This run uses the IHP SG13G2 PDK with a modified .lib file. The gates' delay, capacitance and power values were changed, so the results differ from those of the original IHP SG13G2. The other PDK files (.lef, .gds, wire RC) are unchanged.

--- config.mk ---
export PLATFORM = ihp-sg13g2
export DESIGN_NAME = execute_stage_flat
export DESIGN_NICKNAME = d
export VERILOG_FILES = /design/src/rtl/execute_stage_pkg.sv /design/src/rtl/execute_stage_if.sv /design/src/rtl/execute_stage_mult_unit.sv /design/src/rtl/execute_stage.sv /design/src/flat_wrapper.sv
export SDC_FILE = /design/constraint.sdc
export NUM_CORES = 1
export LEC_CHECK = 0
export BUFFER_PORTS_ARGS = -buffer_cell sg13g2_buf_1
export CAP_MARGIN = 20
export CORE_MARGIN = 20
export CORE_UTILIZATION = 45
export DETAILED_ROUTE_END_ITERATION = 8
export GPL_TIMING_DRIVEN = 0
export LIB_FILES = /design/modified/sg13g2_stdcell_typ_1p20V_25C.lib
export SLEW_MARGIN = 20
export SYNTH_ARGS = -nofsm -noshare
export SYNTH_HDL_FRONTEND = slang
export SYNTH_SLANG_ARGS = --single-unit
--- constraint.sdc ---
create_clock -name Clock -period 4.3 [get_ports Clock]
set_input_delay 0.215 -clock Clock [delete_from_list [all_inputs] [get_ports Clock]]
set_output_delay 0.215 -clock Clock [all_outputs]
set_load 0.02 [all_outputs]
--- src/rtl/execute_stage_pkg.sv ---
// Shared definitions for the EX stage: ALU operation encodings, operand
// select constants and the multiplier FSM state encoding.
package execute_stage_pkg;

  typedef enum logic [4:0] {
    ALU_ADD    = 5'd0,
    ALU_SUB    = 5'd1,
    ALU_AND    = 5'd2,
    ALU_OR     = 5'd3,
    ALU_XOR    = 5'd4,
    ALU_NOR    = 5'd5,
    ALU_SLT    = 5'd6,
    ALU_SLTU   = 5'd7,
    ALU_SLL    = 5'd8,
    ALU_SRL    = 5'd9,
    ALU_SRA    = 5'd10,
    ALU_LUI    = 5'd11,
    ALU_MFHI   = 5'd12,
    ALU_MFLO   = 5'd13,
    ALU_MULT   = 5'd14,
    ALU_MULTU  = 5'd15,
    ALU_PASS_A = 5'd16
  } alu_op_t;

  // Operand A select
  localparam logic SRC_A_REG   = 1'b0;
  localparam logic SRC_A_SHAMT = 1'b1;

  // Operand B select
  typedef enum logic [1:0] {
    SRC_B_REG    = 2'd0,
    SRC_B_IMM    = 2'd1,
    SRC_B_IMM_ZX = 2'd2,
    SRC_B_ZERO   = 2'd3
  } src_b_t;

  typedef enum logic [1:0] {
    MUL_IDLE = 2'd0,
    MUL_BUSY = 2'd1,
    MUL_DONE = 2'd2
  } mul_state_t;

endpackage

--- src/rtl/execute_stage_if.sv ---
// ID/EX-side bundle of the execute stage.
// master: ID/EX register side (drives instruction fields, sees results)
// slave : execute_stage
interface execute_stage_if;
  import execute_stage_pkg::*;

  logic        Valid_EX;
  logic        Flush_EX;
  alu_op_t     ALUControl_EX;
  logic        ALUSrc0_EX;
  src_b_t      ALUSrc1_EX;
  logic [31:0] Reg_Data1_EX;
  logic [31:0] Reg_Data2_EX;
  logic [31:0] Imm32b_EX;
  logic        RegDst_EX;
  logic [4:0]  Rt_EX;
  logic [4:0]  Rd_EX;
  logic [31:0] ALUResult_EX;
  logic        Zero_EX;
  logic [4:0]  RegDestSelected_EX;
  logic        Stall_EX;

  modport master (
    output Valid_EX, Flush_EX, ALUControl_EX, ALUSrc0_EX, ALUSrc1_EX,
           Reg_Data1_EX, Reg_Data2_EX, Imm32b_EX, RegDst_EX, Rt_EX, Rd_EX,
    input  ALUResult_EX, Zero_EX, RegDestSelected_EX, Stall_EX
  );

  modport slave (
    input  Valid_EX, Flush_EX, ALUControl_EX, ALUSrc0_EX, ALUSrc1_EX,
           Reg_Data1_EX, Reg_Data2_EX, Imm32b_EX, RegDst_EX, Rt_EX, Rd_EX,
    output ALUResult_EX, Zero_EX, RegDestSelected_EX, Stall_EX
  );
endinterface

--- src/rtl/execute_stage_mult_unit.sv ---
// Iterative 32-cycle shift-add multiplier owning the HI/LO registers.
// Ports: clk/rst, start (launch from IDLE), flush (abort), a/b operands,
// is_signed (MULT vs MULTU); busy/done state flags, hi/lo results.
module mult_unit
  import execute_stage_pkg::*;
(
  input  logic        clk,
  input  logic        rst,
  input  logic        start,
  input  logic        flush,
  input  logic        is_signed,
  input  logic [31:0] a,
  input  logic [31:0] b,
  output logic        busy,
  output logic        done,
  output logic [31:0] hi,
  output logic [31:0] lo
);

  mul_state_t  state;
  logic [63:0] mcand;
  logic [63:0] acc;
  logic [31:0] mplier;
  logic [4:0]  count;
  logic        neg;

  logic [31:0] mag_a;
  logic [31:0] mag_b;
  logic [63:0] acc_next;
  logic [63:0] product;

  // Signed multiply runs on magnitudes; the sign is reapplied at the end.
  always_comb begin
    mag_a    = (is_signed && a[31]) ? (~a + 32'd1) : a;
    mag_b    = (is_signed && b[31]) ? (~b + 32'd1) : b;
    acc_next = acc + (mplier[0] ? mcand : '0);
    product  = neg ? (~acc_next + 64'd1) : acc_next;
  end

  always_ff @(posedge clk or posedge rst) begin
    if (rst) begin
      state  <= MUL_IDLE;
      mcand  <= '0;
      acc    <= '0;
      mplier <= '0;
      count  <= '0;
      neg    <= 1'b0;
      hi     <= '0;
      lo     <= '0;
    end else begin
      case (state)
        MUL_IDLE: begin
          if (start && !flush) begin
            mcand  <= {32'd0, mag_a};
            mplier <= mag_b;
            neg    <= is_signed & (a[31] ^ b[31]);
            acc    <= '0;
            count  <= '0;
            state  <= MUL_BUSY;
          end
        end
        MUL_BUSY: begin
          if (flush) begin
            state <= MUL_IDLE;
          end else begin
            acc    <= acc_next;
            mcand  <= mcand << 1;
            mplier <= mplier >> 1;
            count  <= count + 5'd1;
            if (count == 5'd31) begin
              {hi, lo} <= product;
              state    <= MUL_DONE;
            end
          end
        end
        MUL_DONE: state <= MUL_IDLE;
        default:  state <= MUL_IDLE;
      endcase
    end
  end

  assign busy = (state == MUL_BUSY);
  assign done = (state == MUL_DONE);

endmodule

--- src/rtl/execute_stage.sv ---
// EX stage of the five-stage MIPS pipeline: operand muxes, single-cycle
// ALU with zero flag, destination register mux and the HI/LO multiplier.
// Ports: Clock, Reset (async, active-high), ex (slave side of
// execute_stage_if carrying ID/EX fields in and ALU result/zero/dest/stall out).
module execute_stage
  import execute_stage_pkg::*;
(
  input  logic          Clock,
  input  logic          Reset,
  execute_stage_if.slave ex
);

  logic [31:0] op_a;
  logic [31:0] op_b;
  logic [31:0] result;
  logic        mul_op;
  logic        mul_signed;
  logic        mul_busy;
  logic        mul_done;
  logic        mul_start;
  logic [31:0] hi;
  logic [31:0] lo;

  always_comb begin
    op_a = (ex.ALUSrc0_EX == SRC_A_SHAMT) ? {27'd0, ex.Imm32b_EX[10:6]}
                                          : ex.Reg_Data1_EX;
    case (ex.ALUSrc1_EX)
      SRC_B_REG:    op_b = ex.Reg_Data2_EX;
      SRC_B_IMM:    op_b = ex.Imm32b_EX;
      SRC_B_IMM_ZX: op_b = {16'd0, ex.Imm32b_EX[15:0]};
      SRC_B_ZERO:   op_b = '0;
      default:      op_b = '0;
    endcase
  end

  always_comb begin
    result = '0;
    case (ex.ALUControl_EX)
      ALU_ADD:    result = op_a + op_b;
      ALU_SUB:    result = op_a - op_b;
      ALU_AND:    result = op_a & op_b;
      ALU_OR:     result = op_a | op_b;
      ALU_XOR:    result = op_a ^ op_b;
      ALU_NOR:    result = ~(op_a | op_b);
      ALU_SLT:    result = {31'd0, $signed(op_a) < $signed(op_b)};
      ALU_SLTU:   result = {31'd0, op_a < op_b};
      ALU_SLL:    result = op_b << op_a[4:0];
      ALU_SRL:    result = op_b >> op_a[4:0];
      ALU_SRA:    result = $unsigned($signed(op_b) >>> op_a[4:0]);
      ALU_LUI:    result = {op_b[15:0], 16'd0};
      ALU_MFHI:   result = hi;
      ALU_MFLO:   result = lo;
      ALU_MULT,
      ALU_MULTU:  result = '0;
      ALU_PASS_A: result = op_a;
      default:    result = '0;
    endcase
  end

  assign mul_op     = (ex.ALUControl_EX == ALU_MULT) || (ex.ALUControl_EX == ALU_MULTU);
  assign mul_signed = (ex.ALUControl_EX == ALU_MULT);
  // Launch only from idle; the instruction stays in ID/EX while stalled.
  assign mul_start  = ex.Valid_EX & mul_op & ~mul_busy & ~mul_done;

  mult_unit u_mult (
    .clk       (Clock),
    .rst       (Reset),
    .start     (mul_start),
    .flush     (ex.Flush_EX),
    .is_signed (mul_signed),
    .a         (op_a),
    .b         (op_b),
    .busy      (mul_busy),
    .done      (mul_done),
    .hi        (hi),
    .lo        (lo)
  );

  assign ex.ALUResult_EX       = result;
  assign ex.Zero_EX            = (result == '0);
  assign ex.RegDestSelected_EX = ex.RegDst_EX ? ex.Rd_EX : ex.Rt_EX;
  // Flush and reset release the stall combinationally in the same cycle.
  assign ex.Stall_EX = ex.Valid_EX & mul_op & ~mul_done & ~ex.Flush_EX & ~Reset;

endmodule

--- src/flat_wrapper.sv ---
// flat-port wrapper written by rule: the top's interface ports become plain ports
module execute_stage_flat import execute_stage_pkg::*;
  (Clock, Reset, ex_Valid_EX, ex_Flush_EX, ex_ALUControl_EX, ex_ALUSrc0_EX, ex_ALUSrc1_EX, ex_Reg_Data1_EX, ex_Reg_Data2_EX, ex_Imm32b_EX, ex_RegDst_EX, ex_Rt_EX, ex_Rd_EX, ex_ALUResult_EX, ex_Zero_EX, ex_RegDestSelected_EX, ex_Stall_EX);
  execute_stage_if ex_i ();
  input  logic Clock;
  input  logic Reset;
  input wire logic [$bits(ex_i.Valid_EX)-1:0] ex_Valid_EX;
  input wire logic [$bits(ex_i.Flush_EX)-1:0] ex_Flush_EX;
  input wire logic [$bits(ex_i.ALUControl_EX)-1:0] ex_ALUControl_EX;
  input wire logic [$bits(ex_i.ALUSrc0_EX)-1:0] ex_ALUSrc0_EX;
  input wire logic [$bits(ex_i.ALUSrc1_EX)-1:0] ex_ALUSrc1_EX;
  input wire logic [$bits(ex_i.Reg_Data1_EX)-1:0] ex_Reg_Data1_EX;
  input wire logic [$bits(ex_i.Reg_Data2_EX)-1:0] ex_Reg_Data2_EX;
  input wire logic [$bits(ex_i.Imm32b_EX)-1:0] ex_Imm32b_EX;
  input wire logic [$bits(ex_i.RegDst_EX)-1:0] ex_RegDst_EX;
  input wire logic [$bits(ex_i.Rt_EX)-1:0] ex_Rt_EX;
  input wire logic [$bits(ex_i.Rd_EX)-1:0] ex_Rd_EX;
  output wire logic [$bits(ex_i.ALUResult_EX)-1:0] ex_ALUResult_EX;
  output wire logic [$bits(ex_i.Zero_EX)-1:0] ex_Zero_EX;
  output wire logic [$bits(ex_i.RegDestSelected_EX)-1:0] ex_RegDestSelected_EX;
  output wire logic [$bits(ex_i.Stall_EX)-1:0] ex_Stall_EX;
  assign ex_i.Valid_EX = ex_Valid_EX;
  assign ex_i.Flush_EX = ex_Flush_EX;
  assign ex_i.ALUControl_EX = ex_ALUControl_EX;
  assign ex_i.ALUSrc0_EX = ex_ALUSrc0_EX;
  assign ex_i.ALUSrc1_EX = ex_ALUSrc1_EX;
  assign ex_i.Reg_Data1_EX = ex_Reg_Data1_EX;
  assign ex_i.Reg_Data2_EX = ex_Reg_Data2_EX;
  assign ex_i.Imm32b_EX = ex_Imm32b_EX;
  assign ex_i.RegDst_EX = ex_RegDst_EX;
  assign ex_i.Rt_EX = ex_Rt_EX;
  assign ex_i.Rd_EX = ex_Rd_EX;
  assign ex_ALUResult_EX = ex_i.ALUResult_EX;
  assign ex_Zero_EX = ex_i.Zero_EX;
  assign ex_RegDestSelected_EX = ex_i.RegDestSelected_EX;
  assign ex_Stall_EX = ex_i.Stall_EX;
  execute_stage u_core (.Clock(Clock), .Reset(Reset), .ex(ex_i));
endmodule
--- ihp-sg13g2_excerpts/config.mk ---
# Some lines of ihp-sg13g2/config.mk
# A value set with ?= is a default, which the design's own settings replace.
export DONT_USE_CELLS += \
sg13g2_lgcp_1 \
sg13g2_sighold \
sg13g2_slgcp_1 \
sg13g2_dfrbp_2
export CORE_MARGIN ?= 17.5
export PLACE_DENSITY ?= 0.65
export MIN_ROUTING_LAYER    ?= Metal2
export MAX_ROUTING_LAYER    ?= Metal5
--- ihp-sg13g2_excerpts/tech.lef ---
# Some lines of ihp-sg13g2/lef/sg13g2_tech.lef
LAYER Metal2
  TYPE ROUTING ;
  DIRECTION VERTICAL ;
  PITCH 0.48 ;
  WIDTH 0.20 ;
END Metal2
LAYER Metal3
  TYPE ROUTING ;
  DIRECTION HORIZONTAL ;
  PITCH 0.42 ;
  WIDTH 0.20 ;
END Metal3
LAYER Metal4
  TYPE ROUTING ;
  DIRECTION VERTICAL ;
  PITCH 0.48 ;
  WIDTH 0.20 ;
END Metal4
LAYER Metal5
  TYPE ROUTING ;
  DIRECTION HORIZONTAL ;
  PITCH 0.42 ;
  WIDTH 0.20 ;
END Metal5
# Some lines of ihp-sg13g2/lef/sg13g2_stdcell.lef
SITE CoreSite
  CLASS CORE ;
  SIZE 0.48 BY 3.78 ;
END CoreSite
--- ihp-sg13g2_excerpts/setRC.tcl ---
# Some lines of ihp-sg13g2/setRC.tcl
# Resistance in kohm and capacitance in pF, per um of wire. Final timing uses extracted values instead.
set_layer_rc -layer Metal2 -resistance 2.53519E-03 -capacitance 1.69121E-04
set_layer_rc -layer Metal3 -resistance 1.54329E-03 -capacitance 1.82832E-04
set_layer_rc -layer Metal4 -resistance 6.31424E-04 -capacitance 1.66454E-04
set_layer_rc -layer Metal5 -resistance 6.84051E-04 -capacitance 8.57431E-05
set_wire_rc -signal -resistance 2.07259E-03 -capacitance 1.73072E-04
set_wire_rc -clock -resistance 2.48603E-03 -capacitance 1.44812E-04
--- ihp-sg13g2_excerpts/modified/cells.lib ---
/* modified .lib: these are not the original PDK's values */
/* Excerpt of the modified library that the flow read. It holds, for a selection of cell families,
   the type with the most total area after synthesis. Some cells of the worst setup path after
   synthesis are included. Some of that path's arcs have their delay table, with only the index
   points near the path's slews and loads. Of an arc's conditions, only those that set its delay on
   the path are kept. The other tables are samples, cut to their first index points. Other cells,
   attributes and tables are omitted. */
/* /design/modified/sg13g2_stdcell_typ_1p20V_25C.lib (modified) */
library (sg13g2_stdcell_typ_1p20V_25C) {
  delay_model : table_lookup;
  capacitive_load_unit (1,pf);
  leakage_power_unit : "1pW";
  time_unit : "1ns";
  voltage_unit : "1V";
  nom_voltage : 1.2;
  power_lut_template (POWER_7x7ds1) {
    variable_1 : input_transition_time;
    variable_2 : total_output_net_capacitance;
  }
  lu_table_template (TIMING_DELAY_7x7ds1) {
    variable_1 : input_net_transition;
    variable_2 : total_output_net_capacitance;
  }
  power_lut_template (passive_POWER_7x1ds1) {
    variable_1 : input_transition_time;
  }
  cell (sg13g2_a21oi_1) {
    area : 9.072;
    cell_leakage_power : 78.9891;
    pin (Y) {
      direction : "output";
      function : "!((A1*A2)+B1)";
      max_capacitance : 0.3;
    }
    pin (A1) {
      direction : "input";
      capacitance : 0.00286322;
    }
    pin (A2) {
      direction : "input";
      capacitance : 0.00289702;
    }
    pin (B1) {
      direction : "input";
      capacitance : 0.00273438;
    }
  }
  cell (sg13g2_a221oi_1) {
    area : 14.5152;
    pin (Y) {
      direction : "output";
      function : "!((A1*A2)+(B1*B2)+C1)";
      max_capacitance : 0.3;
      timing () {
        related_pin : "B1";
        timing_sense : negative_unate;
        timing_type : combinational;
        when : "(A1 * !A2 * B2 * !C1)";
        cell_rise (TIMING_DELAY_7x7ds1) {
          index_1 ("0.0186, 0.0966");
          index_2 ("0.001, 0.0234");
          values ( \
            "0.128838, 0.399913", \
            "0.164842, 0.440033" \
          );
        }
      }
    }
    pin (A1) {
      direction : "input";
      capacitance : 0.00281822;
    }
    pin (A2) {
      direction : "input";
      capacitance : 0.00285235;
    }
    pin (B1) {
      direction : "input";
      capacitance : 0.0027783;
    }
    pin (B2) {
      direction : "input";
      capacitance : 0.00286956;
    }
    pin (C1) {
      direction : "input";
      capacitance : 0.0027131;
    }
  }
  cell (sg13g2_and2_1) {
    area : 9.072;
    cell_leakage_power : 104.584;
    pin (X) {
      direction : "output";
      function : "(A*B)";
      max_capacitance : 0.3;
    }
    pin (A) {
      direction : "input";
      capacitance : 0.00211032;
    }
    pin (B) {
      direction : "input";
      capacitance : 0.00210498;
    }
  }
  cell (sg13g2_and4_1) {
    area : 14.5152;
    pin (X) {
      direction : "output";
      function : "(A*B*C*D)";
      max_capacitance : 0.3;
      timing () {
        related_pin : "D";
        timing_sense : positive_unate;
        timing_type : combinational;
        cell_rise (TIMING_DELAY_7x7ds1) {
          index_1 ("0.0186, 0.0966, 0.174, 0.3294");
          index_2 ("0.001, 0.0234");
          values ( \
            "0.222074, 0.353799", \
            "0.266514, 0.398848", \
            "0.299154, 0.433151", \
            "0.349334, 0.487642" \
          );
        }
      }
    }
    pin (A) {
      direction : "input";
      capacitance : 0.00196691;
    }
    pin (B) {
      direction : "input";
      capacitance : 0.00207151;
    }
    pin (C) {
      direction : "input";
      capacitance : 0.00206769;
    }
    pin (D) {
      direction : "input";
      capacitance : 0.00207429;
    }
  }
  cell (sg13g2_buf_1) {
    area : 7.2576;
    cell_leakage_power : 70.6029;
    pin (X) {
      direction : "output";
      function : "A";
      max_capacitance : 0.3;
    }
    pin (A) {
      direction : "input";
      capacitance : 0.00237656;
    }
  }
  cell (sg13g2_buf_8) {
    area : 23.5872;
    pin (X) {
      direction : "output";
      function : "A";
      max_capacitance : 2.4;
      timing () {
        related_pin : "A";
        timing_sense : positive_unate;
        timing_type : combinational;
        cell_fall (TIMING_DELAY_7x7ds1) {
          index_1 ("0.0186, 0.0966, 0.174");
          index_2 ("0.001, 0.1872");
          values ( \
            "0.0661928, 0.135013", \
            "0.105208, 0.175299", \
            "0.131184, 0.203547" \
          );
        }
      }
    }
    pin (A) {
      direction : "input";
      capacitance : 0.00899407;
    }
  }
  cell (sg13g2_dfrbpq_1) {
    area : 48.9888;
    cell_leakage_power : 311.415;
    pin (Q) {
      direction : "output";
      function : "IQ";
      max_capacitance : 0.3;
      timing () {
        related_pin : "CLK";
        timing_sense : non_unate;
        timing_type : rising_edge;
        cell_rise (TIMING_DELAY_7x7ds1) {
          index_1 ("0.0186, 0.0966");
          index_2 ("0.001, 0.0234");
          values ( \
            "0.162564, 0.230418", \
            "0.201638, 0.27009" \
          );
        }
      }
    }
    pin (CLK) {
      direction : "input";
      capacitance : 0.00207726;
      internal_power () {
        rise_power (passive_POWER_7x1ds1) {
          index_1 ("0.0186, 0.0966");
          values ( \
            "0.00872697, 0.0084218" \
          );
        }
      }
    }
    pin (D) {
      direction : "input";
      capacitance : 0.00106471;
    }
    pin (RESET_B) {
      direction : "input";
      capacitance : 0.00381499;
    }
    ff (IQ,IQN) {
      clear : "RESET_B'";
      clocked_on : "CLK";
      next_state : "D";
    }
  }
  cell (sg13g2_inv_1) {
    area : 5.4432;
    cell_leakage_power : 40.9521;
    pin (Y) {
      direction : "output";
      function : "!(A)";
      max_capacitance : 0.3;
      timing () {
        related_pin : "A";
        timing_sense : negative_unate;
        timing_type : combinational;
        cell_rise (TIMING_DELAY_7x7ds1) {
          index_1 ("0.0186, 0.0966, 0.174");
          index_2 ("0.001, 0.0234, 0.039");
          values ( \
            "0.0263228, 0.108668, 0.164015", \
            "0.0509868, 0.163045, 0.220598", \
            "0.0633079, 0.206118, 0.270383" \
          );
        }
      }
    }
    pin (A) {
      direction : "input";
      capacitance : 0.00263805;
    }
  }
  cell (sg13g2_mux2_1) {
    area : 18.144;
    cell_leakage_power : 184.754;
    pin (X) {
      direction : "output";
      function : "(!S*A0)+(S*A1)";
      max_capacitance : 0.3;
      timing () {
        related_pin : "A0";
        timing_sense : positive_unate;
        timing_type : combinational;
        cell_fall (TIMING_DELAY_7x7ds1) {
          index_1 ("0.0186, 0.0966, 0.174");
          index_2 ("0.001, 0.0234");
          values ( \
            "0.132172, 0.233398", \
            "0.175145, 0.277853", \
            "0.207701, 0.313494" \
          );
        }
      }
    }
    pin (A0) {
      direction : "input";
      capacitance : 0.00236347;
    }
    pin (A1) {
      direction : "input";
      capacitance : 0.00245192;
    }
    pin (S) {
      direction : "input";
      capacitance : 0.00429276;
    }
  }
  cell (sg13g2_nand2_1) {
    area : 7.2576;
    cell_leakage_power : 48.7474;
    pin (Y) {
      direction : "output";
      function : "!(A*B)";
      max_capacitance : 0.3;
      internal_power () {
        related_pin : "B";
        rise_power (POWER_7x7ds1) {
          index_1 ("0.0186, 0.0966, 0.174");
          index_2 ("0.001, 0.0234");
          values ( \
            "0.00186061, 0.00200133", \
            "0.0017151, 0.00187149", \
            "0.00182606, 0.00181267" \
          );
        }
      }
    }
    pin (A) {
      direction : "input";
      capacitance : 0.00282821;
    }
    pin (B) {
      direction : "input";
      capacitance : 0.00291856;
    }
  }
  cell (sg13g2_nand4_1) {
    area : 10.8864;
    pin (Y) {
      direction : "output";
      function : "!(A*B*C*D)";
      max_capacitance : 0.3;
      timing () {
        related_pin : "C";
        timing_sense : negative_unate;
        timing_type : combinational;
        cell_fall (TIMING_DELAY_7x7ds1) {
          index_1 ("0.0966, 0.174");
          index_2 ("0.001, 0.0234");
          values ( \
            "0.114276, 0.312941", \
            "0.133812, 0.341355" \
          );
        }
      }
    }
    pin (A) {
      direction : "input";
      capacitance : 0.00281361;
    }
    pin (B) {
      direction : "input";
      capacitance : 0.00295013;
    }
    pin (C) {
      direction : "input";
      capacitance : 0.00296849;
    }
    pin (D) {
      direction : "input";
      capacitance : 0.00293935;
    }
  }
  cell (sg13g2_nor2_1) {
    area : 7.2576;
    cell_leakage_power : 32.3402;
    pin (Y) {
      direction : "output";
      function : "!(A+B)";
      max_capacitance : 0.3;
    }
    pin (A) {
      direction : "input";
      capacitance : 0.00212848;
    }
    pin (B) {
      direction : "input";
      capacitance : 0.00204334;
    }
  }
  cell (sg13g2_nor4_2) {
    area : 21.7728;
    pin (Y) {
      direction : "output";
      function : "!(A+B+C+D)";
      max_capacitance : 0.6;
      timing () {
        related_pin : "D";
        timing_sense : negative_unate;
        timing_type : combinational;
        cell_rise (TIMING_DELAY_7x7ds1) {
          index_1 ("0.0186, 0.0966");
          index_2 ("0.001, 0.0468");
          values ( \
            "0.0797004, 0.43509", \
            "0.110768, 0.46788" \
          );
        }
      }
    }
    pin (A) {
      direction : "input";
      capacitance : 0.00403122;
    }
    pin (B) {
      direction : "input";
      capacitance : 0.00400201;
    }
    pin (C) {
      direction : "input";
      capacitance : 0.00397044;
    }
    pin (D) {
      direction : "input";
      capacitance : 0.00387378;
    }
  }
  cell (sg13g2_o21ai_1) {
    area : 9.072;
    cell_leakage_power : 79.7832;
    pin (Y) {
      direction : "output";
      function : "!((A1+A2)*B1)";
      max_capacitance : 0.3;
      timing () {
        related_pin : "A1";
        timing_sense : negative_unate;
        timing_type : combinational;
        cell_rise (TIMING_DELAY_7x7ds1) {
          index_1 ("0.0186, 0.0966, 0.174");
          index_2 ("0.001, 0.0234, 0.039");
          values ( \
            "0.115636, 0.386875, 0.572602", \
            "0.164953, 0.442935, 0.629153", \
            "0.197019, 0.490913, 0.677812" \
          );
        }
      }
      internal_power () {
        related_pin : "B1";
        rise_power (POWER_7x7ds1) {
          index_1 ("0.0186, 0.0966, 0.174");
          index_2 ("0.001, 0.0234, 0.039");
          values ( \
            "0.00117378, 0.00152972, 0.00152444", \
            "0.00106748, 0.00136613, 0.00139314", \
            "0.00117025, 0.00126587, 0.00136038" \
          );
        }
      }
    }
    pin (A1) {
      direction : "input";
      capacitance : 0.00296696;
    }
    pin (A2) {
      direction : "input";
      capacitance : 0.00293973;
    }
    pin (B1) {
      direction : "input";
      capacitance : 0.00282447;
    }
  }
  cell (sg13g2_or2_1) {
    area : 9.072;
    cell_leakage_power : 76.9797;
    pin (X) {
      direction : "output";
      function : "(A+B)";
      max_capacitance : 0.3;
    }
    pin (A) {
      direction : "input";
      capacitance : 0.00207375;
    }
    pin (B) {
      direction : "input";
      capacitance : 0.00192958;
    }
  }
  cell (sg13g2_or4_1) {
    area : 14.5152;
    pin (X) {
      direction : "output";
      function : "(A+B+C+D)";
      max_capacitance : 0.3;
      timing () {
        related_pin : "D";
        timing_sense : positive_unate;
        timing_type : combinational;
        cell_fall (TIMING_DELAY_7x7ds1) {
          index_1 ("0.0186, 0.0966, 0.174");
          index_2 ("0.001, 0.0234");
          values ( \
            "0.275805, 0.44578", \
            "0.326489, 0.497158", \
            "0.373474, 0.544925" \
          );
        }
      }
    }
    pin (A) {
      direction : "input";
      capacitance : 0.00217379;
    }
    pin (B) {
      direction : "input";
      capacitance : 0.00209761;
    }
    pin (C) {
      direction : "input";
      capacitance : 0.00207009;
    }
    pin (D) {
      direction : "input";
      capacitance : 0.00200112;
    }
  }
  cell (sg13g2_xnor2_1) {
    area : 14.5152;
    cell_leakage_power : 99.3312;
    pin (Y) {
      direction : "output";
      function : "!(A^B)";
      max_capacitance : 0.3;
      timing () {
        related_pin : "A";
        timing_sense : non_unate;
        timing_type : combinational;
        cell_rise (TIMING_DELAY_7x7ds1) {
          index_1 ("0.0186, 0.0966, 0.174");
          index_2 ("0.001, 0.0234, 0.039");
          values ( \
            "0.0685391, 0.234883, 0.348197", \
            "0.103242, 0.275415, 0.389188", \
            "0.124799, 0.310422, 0.425178" \
          );
        }
      }
    }
    pin (A) {
      direction : "input";
      capacitance : 0.00494718;
    }
    pin (B) {
      direction : "input";
      capacitance : 0.00447771;
    }
  }
}
# results with the modified .lib
== Word-level counts from Yosys, hierarchy flattened ==
Index checks and enable logic that the tools add are counted.
Word-level totals
  bits in latches: 0
  memories kept: 0
  output and inout port bits: 39
  register bits after elaboration: 232
  logic and storage cells: 102
  RAM bits: 0
  ROM bits: 0
Operators by class
  div/mod/pow operators: 0
  bitwise gates (word level): 19
  order comparisons: 2
  muxes and demuxes: 24
  eq/ne operators: 25
  multipliers: 0
  shift operators: 3
  reductions and logical operators: 14
  add/sub/neg operators: 7
Operator list (number)
  $pmux 32 s15: 1
  $mux 64: 6
  $pmux 64 s2: 2
  $mux 32: 5
  $pmux 32 s4: 1
  $not 32->32: 3
  $add 32x1->32 const B: 2
  $add 64x1->64 const B: 1
  $add 64x64->64: 1
  $lt 32x32->1: 2
  $not 64->64: 1
  $pmux 32 s2: 1
  $eq 5x4->1 const B: 8
  $add 32x32->32: 1
  $and 32x32->32: 1
  $logic_not 32->1: 1
  $or 32x32->32: 1
  $shl 32x5->32: 1
  $shr 32x5->32: 1
  $sshr 32x5->32: 1
  $sub 32x32->32: 1
  $xor 32x32->32: 1
  $eq 5x3->1 const B: 4
  $mux 5: 3
  22 further kinds: 44

== Longest topological paths before layout ==
  depth after elaboration: 8
  mapped depth: 30

== Hierarchy ==
From an unflattened synthesis, not the netlist that was laid out.
Unflattened totals
  cells, all modules: 4866
  area total of the unflattened synthesis: 57656.6 um^2
Modules (own cells, without submodules)
  mult_unit: cells an instance 2907, sequential area each 11365.4 um^2, instances 1, area each 36849.2 um^2
  execute_stage: cells an instance 1959, sequential area each 0.0 um^2, instances 1, area each 20807.4 um^2

== Least setup slack after synthesis ==
No wires, ideal clock.
  kind: input-to-output
  start point: in ex_ALUSrc0_EX
  end point: out ex_Zero_EX
  buffers on the path: 4
  data arrival time: 4.883 ns
  path slack: -0.798 ns
  stages: 19
  cell sequence: buf_2 > buf_8 > mux2_1 > buf_2 > buf_1 > mux4_1 > mux2_1 > mux2_1 > a221oi_1 > nand4_1 > or4_1 > or4_1 > or4_1 > nor4_1 > nand4_1 > or2_1 > or4_1 > nor4_2 > and4_1
On the way
  cells in the longest elaborated chain, start to end: 5
  elaborated cells on any way between the ends: 14
  those cells by class: add/sub: 2; order compare: 2; shift: 3; mux: 2; bitwise: 4; reduce/logical: 1
Ends and longest elaborated chain
  from (decl): line flat_wrapper.sv:10  | input wire logic [$bits(ex_i.ALUSrc0_EX)-1:0] ex_ALUSrc0_EX;
  $mux 32 (*): line execute_stage.sv:25  | op_a = (ex.ALUSrc0_EX == SRC_A_SHAMT) ? {27'd0, ex.Imm32b_EX[10:6]}
  parallel branches: the longest is 2 deep, another holds $sub 32x32->32
  $pmux 32 s15 (*): line execute_stage.sv:38  | case (ex.ALUControl_EX)
  named net ex_ALUResult_EX[5]: line flat_wrapper.sv:18  | output wire logic [$bits(ex_i.ALUResult_EX)-1:0] ex_ALUResult_EX;
  $logic_not 32->1 (*): line execute_stage.sv:80  | assign ex.Zero_EX = (result == '0);
  to (decl): line flat_wrapper.sv:19  | output wire logic [$bits(ex_i.Zero_EX)-1:0] ex_Zero_EX;
Mark *: on every way through the listed nets, which the timed path passes.

== Worst setup path after layout ==
  start point: in ex_ALUControl_EX[2]
  end point: out ex_Zero_EX
On the way
  cells in the longest elaborated chain, start to end: 3
  elaborated cells on any way between the ends: 17
  those cells by class: eq/ne: 14; mux: 1; reduce/logical: 2
Ends and longest elaborated chain
  from (decl): line flat_wrapper.sv:9  | input wire logic [$bits(ex_i.ALUControl_EX)-1:0] ex_ALUControl_EX;
  $eq 5x5->1 (tied with other cells): line execute_stage.sv:38
  $pmux 32 s15 (*): line execute_stage.sv:38
  $logic_not 32->1 (*): line execute_stage.sv:80
Every way passes the cells marked *; elsewhere a longest branch is shown, timed or not.

== Use of the excerpt's cells after synthesis ==
Cells by type
  dfrbpq_1: number 232, total area 11365.4 um^2
  o21ai_1: number 647, total area 5869.6 um^2
  nand2_1: number 516, total area 3744.9 um^2
  buf_1: number 509, total area 3694.1 um^2
  xnor2_1: number 213, total area 3091.7 um^2
  nor2_1: number 401, total area 2910.3 um^2
  a21oi_1: number 295, total area 2676.2 um^2
  mux2_1: number 126, total area 2286.1 um^2
  a221oi_1: number 99, total area 1437.0 um^2
  and2_1: number 118, total area 1070.5 um^2
  nand4_1: number 64, total area 696.7 um^2
  inv_1: number 120, total area 653.2 um^2
  buf_8: number 25, total area 589.7 um^2
  or2_1: number 53, total area 480.8 um^2
  and4_1: number 21, total area 304.8 um^2
  nor4_2: number 10, total area 217.7 um^2
  or4_1: number 15, total area 217.7 um^2
  types not in the excerpt (23): number 1316, total area 15659.8 um^2
  all cells: number 4780, total area 56966.5 um^2

== Worst setup path after synthesis, arc by arc ==
No wires, ideal clock.
Launch
  kind: input-to-output
  arrival at the input port: 0.2150 ns
Arcs
  buf_2: arc A to X, edges fall to fall, input transition 0.0000 ns, fanout 3, load capacitance 0.0153 pF, cell delay 0.0750 ns
  buf_8: arc A to X, edges fall to fall, input transition 0.0377 ns, fanout 10, load capacitance 0.0356 pF, cell delay 0.0886 ns
  mux2_1: arc S to X, edges fall to rise, input transition 0.0309 ns, fanout 1, load capacitance 0.0028 pF, cell delay 0.1718 ns
  buf_2: arc A to X, edges rise to rise, input transition 0.0436 ns, fanout 10, load capacitance 0.0502 pF, cell delay 0.1505 ns
  buf_1: arc A to X, edges rise to rise, input transition 0.1167 ns, fanout 10, load capacitance 0.0836 pF, cell delay 0.3386 ns
  mux4_1: arc S0 to X, edges rise to fall, input transition 0.3639 ns, fanout 2, load capacitance 0.0047 pF, cell delay 0.4304 ns
  mux2_1: arc A0 to X, edges fall to fall, input transition 0.0688 ns, fanout 2, load capacitance 0.0045 pF, cell delay 0.1758 ns
  mux2_1: arc A0 to X, edges fall to fall, input transition 0.0550 ns, fanout 1, load capacitance 0.0028 pF, cell delay 0.1604 ns
  a221oi_1: arc B1 to Y, edges fall to rise, input transition 0.0489 ns, fanout 1, load capacitance 0.0031 pF, cell delay 0.1681 ns
  nand4_1: arc C to Y, edges rise to fall, input transition 0.1496 ns, fanout 2, load capacitance 0.0221 pF, cell delay 0.3202 ns
  or4_1: arc B to X, edges fall to fall, input transition 0.2982 ns, fanout 1, load capacitance 0.0019 pF, cell delay 0.5015 ns
  or4_1: arc D to X, edges fall to fall, input transition 0.0837 ns, fanout 1, load capacitance 0.0020 pF, cell delay 0.3260 ns
  or4_1: arc C to X, edges fall to fall, input transition 0.0826 ns, fanout 1, load capacitance 0.0021 pF, cell delay 0.3752 ns
  nor4_1: arc C to Y, edges fall to rise, input transition 0.0829 ns, fanout 1, load capacitance 0.0031 pF, cell delay 0.1818 ns
  nand4_1: arc D to Y, edges rise to fall, input transition 0.1752 ns, fanout 1, load capacitance 0.0019 pF, cell delay 0.1462 ns
  or2_1: arc B to X, edges fall to fall, input transition 0.0792 ns, fanout 1, load capacitance 0.0019 pF, cell delay 0.2224 ns
  or4_1: arc D to X, edges fall to fall, input transition 0.0546 ns, fanout 1, load capacitance 0.0037 pF, cell delay 0.3201 ns
  nor4_2: arc D to Y, edges fall to rise, input transition 0.0887 ns, fanout 1, load capacitance 0.0021 pF, cell delay 0.1164 ns
  and4_1: arc D to X, edges rise to rise, input transition 0.1419 ns, fanout 1, load capacitance 0.0200 pF, cell delay 0.3987 ns
End of the path
  data arrival time: 4.8826 ns
  required time: 4.0850 ns
  path slack: -0.7976 ns

# results with the modified .lib
==> results.tsv <==
metric	value	unit
status	finished with violations	
violations	setup timing	
port_buffers	140	
rows	93	
antenna_found_initial	0	
yosys_warnings	1	
cts_tree	built	
path_cells	buf_1 > buf_1 > buf_1 > buf_1 > buf_1 > nand3_1 > buf_1 > nand2_1 > o21ai_1 > a22oi_1 > or2_1 > a221oi_1 > nand4_1 > or4_1 > or4_1 > or4_1 > nor4_2 > nand4_1 > or2_2 > or4_1 > nor4_2 > and4_2 > buf_8	
cp_common_cell	buf_1	
grt_overflow_total	0	
hold_class	reg2reg	
hold_depth	2	
irDropWorstVdd	0.00551	V
route.detailed.drc	0	
setup_tns	-23.28	ns
syn-num-nets	4899	
critical_path.max_stage_delay	0.56	ns
min_period_over_period	139	%
dieArea	0.157	mm^2
pin_count	158	
cap_violations	0	
cp_num_cells	23	
avgSynthCellArea	11.9	um^2
place_congestion	0.664	
cp_data_required_time	4.09	ns
total_leakage_power	2670	nW
grt_pass1_wl	312000	um
wirelength	226000	um
yosys_register_bits	232	
worst_slew_pin_slew	0.842	ns
grt_start_max_net_pins	9	
fillers	7172	
cts.sinks	232	
cp.buffers_inverters	7	
cts.htree.levels	3	
initial_core_util	45.6	%
rsz0062_at_grt	true	
syn_to_final_growth	24.6	%
viasPerCell	7.22	
setup_viol	52	
cp-start-kind	input port	
pre_cts_ws	-5.35	ns
first_pass_iters	5	
routed-via-count	42300	
postLayoutSetupSlackWorst	-1.68	ns
cts_buffers	38	
grt_pass1_vias	38300	
gr-usage-all-layers	18.0	%
timing.hold.ws	0.327	ns
cts_buffer_depth	3	
cp.arrival	5.76	ns
die_y	396	um
die_w	396	um
final_cells	5860	
drv_slew	0	
postSynthCellCount	4780	
r2r_cells	46	
clk_latency	0.29	ns
syn_area	0.0570	mm^2
placed_cells	5335	
pwr_density_cell	137	mW/mm^2
cp_max_fo	8	
root_buffer	buf_16	
taps	0	
core-area	0.125	mm^2
path_class	in2out	
hold_viol	0	
power	9.72	mW
crit_family	simple AND/OR/NAND/NOR gates	
clkTransAtPathRegs	0.03	ns
fin_nets	5978	
fin_skew	0.0116	ns
yosysUniqueCellTypes	40	
drt_iter0_drc	4786	
finalCriticalPeriod	5.98	ns
drive_gt1_share	12.0	%
crit_slowest_cell	or4_1	
postRouteAntennaNets	0	
max_slew_margin	66.4	%
wire_per_inst	38.5	um
hpwl	178000	um
seq_area_frac_synth	20.0	%
fanout_violations	0	
fmax	0.167	GHz
antenna_cells	0	
cp-end-kind	output port	
[logic make-up after synthesis]
logic type                share of synthesized area [%]
and+or+nand+nor                                    29.1
AOI/OAI and AO/OA                                  22.8
buffers and inverters                              12.5
xor gates and xnor gates                           7.82
DFF                                                20.0
muxes                                              7.79
[per-stage QoR]
stage	utilization, %	area [um^2]
2_1_floorplan	-	57000
3_3_place_gp	46.5	58000
3_5_place_dp	48.9	61000
4_1_cts	55.2	68900
5_1_grt	56.8	71000
6_report	56.8	71000
[layer usage]
layer   part of all wire (%)  wire [um]  track usage [%]  up-vias
Metal1                     -          -                -    18900
Metal2                    40      89700             40.0    19400
Metal3                    40      91100             26.3     3680
Metal4                    18      41600             7.11      402
Metal5                   1.5       3420            0.463        -
[tightest hold or removal path: cells and delay by family, from the launching register on]
kind / cells / cell delay [ns]
flip-flops: 1 / 0.18
AO/OA/AOI/OAI: 1 / 0.06
AND/OR/NAND/NOR: 1 / 0.04
[registers in the layout, summed over array words and instances (netlist names)]
signal / flops
u_core.u_mult.neg: 1
u_core.u_mult.mplier: 32
u_core.u_mult.hi: 32
u_core.u_mult.mcand: 64
u_core.u_mult.count: 5
u_core.u_mult.acc: 64
u_core.u_mult.state: 2
u_core.u_mult.lo: 32
[cells in the final DEF, fill, tap and decap left out, types with 52 or more instances in the layout]
| cell type | n |
|---|---|
| a21o_1 | 61 |
| a21oi_1 | 262 |
| a221oi_1 | 99 |
| a22oi_1 | 199 |
| and2_1 | 114 |
| buf_1 | 1279 |
| buf_16 | 112 |
| buf_2 | 231 |
| buf_4 | 92 |
| buf_8 | 79 |
| dfrbpq_1 | 230 |
| inv_1 | 117 |
| mux2_1 | 120 |
| mux4_1 | 56 |
| nand2_1 | 497 |
| nand2b_1 | 74 |
| nand3_1 | 228 |
| nand4_1 | 64 |
| nor2_1 | 370 |
| nor2b_1 | 137 |
| nor3_1 | 96 |
| o21ai_1 | 647 |
| or2_1 | 52 |
| xnor2_1 | 213 |
| xor2_1 | 94 |
[layout make-up]
cell class / count / area [um^2] / area share, %
sequential: 232 / 11400 / 16.0
clock buffer: 41 / 1860 / 2.62
buffer: 694 / 7380 / 10.4
multi-input combinational: 3710 / 39200 / 55.2
timing repair buffer: 1058 / 10400 / 14.7
inverter: 125 / 748 / 1.05
[final timing paths]
check                                               end  slack [ns]                    start
worst min-delay path               u_core.u_mult.lo[12]        0.33     u_core.u_mult.lo[12]
max in group asynchronous          u_core.u_mult.lo[26]        2.60                    Reset
worst max register to register     u_core.u_mult.lo[24]       -1.07  u_core.u_mult.mplier[0]
min in group asynchronous       u_core.u_mult.mcand[61]        0.67                    Reset
worst min register to register     u_core.u_mult.lo[12]        0.33     u_core.u_mult.lo[12]
worst max-delay path                         ex_Zero_EX       -1.68      ex_ALUControl_EX[2]
[synth_stat cells]
cell type	count	share of area (%)
inv_2	4	0.051
or2_1	53	0.84
dfrbpq_1	232	20
nor2_1	401	5.1
mux2_2	1	0.035
a21oi_2	5	0.13
mux2_1	126	4.0
and3_2	2	0.045
and4_1	21	0.54
mux4_1	56	3.7
nor2b_1	147	2.3
nor3_2	5	0.14
or3_1	27	0.60
inv_4	1	0.019
nand2_2	3	0.057
buf_16	5	0.40
a21oi_1	295	4.7
a21o_1	62	1.4
and2_1	118	1.9
nand2_1	516	6.6
nand3b_1	18	0.40
inv_1	120	1.1
buf_2	111	1.8
nor4_1	53	1.0
nand2b_1	78	1.2
o21ai_1	647	10
nor2_2	9	0.17
xnor2_1	213	5.4
buf_1	509	6.5
buf_8	25	1.0
xor2_1	94	2.4
and3_1	34	0.76
nor4_2	10	0.38
nand3_1	228	3.6
nand4_1	64	1.2
a22oi_1	199	3.8
nor3_1	111	1.8
a221oi_1	99	2.5
or4_1	15	0.38
buf_4	63	1.6
[power breakdown]
| part | internal, mW | switching (mW) |
|---|---|---|
| clock network | 1.05 | 0.682 |
| logic | 2.09 | 3.13 |
| registers | 2.68 | 0.0832 |
[repair_timing]
| item | in CTS | in global routing |
|---|---|---|
| gates resized for setup | 449 | 248 |
| setup buffers | 457 | 189 |
| pin swaps | 179 | 207 |
| setup endpoints to repair | 172 | 98 |
| hold endpoints to repair | 0 | 0 |
| hold buffers | 0 | 0 |
Power figures use the tool's default switching activity.
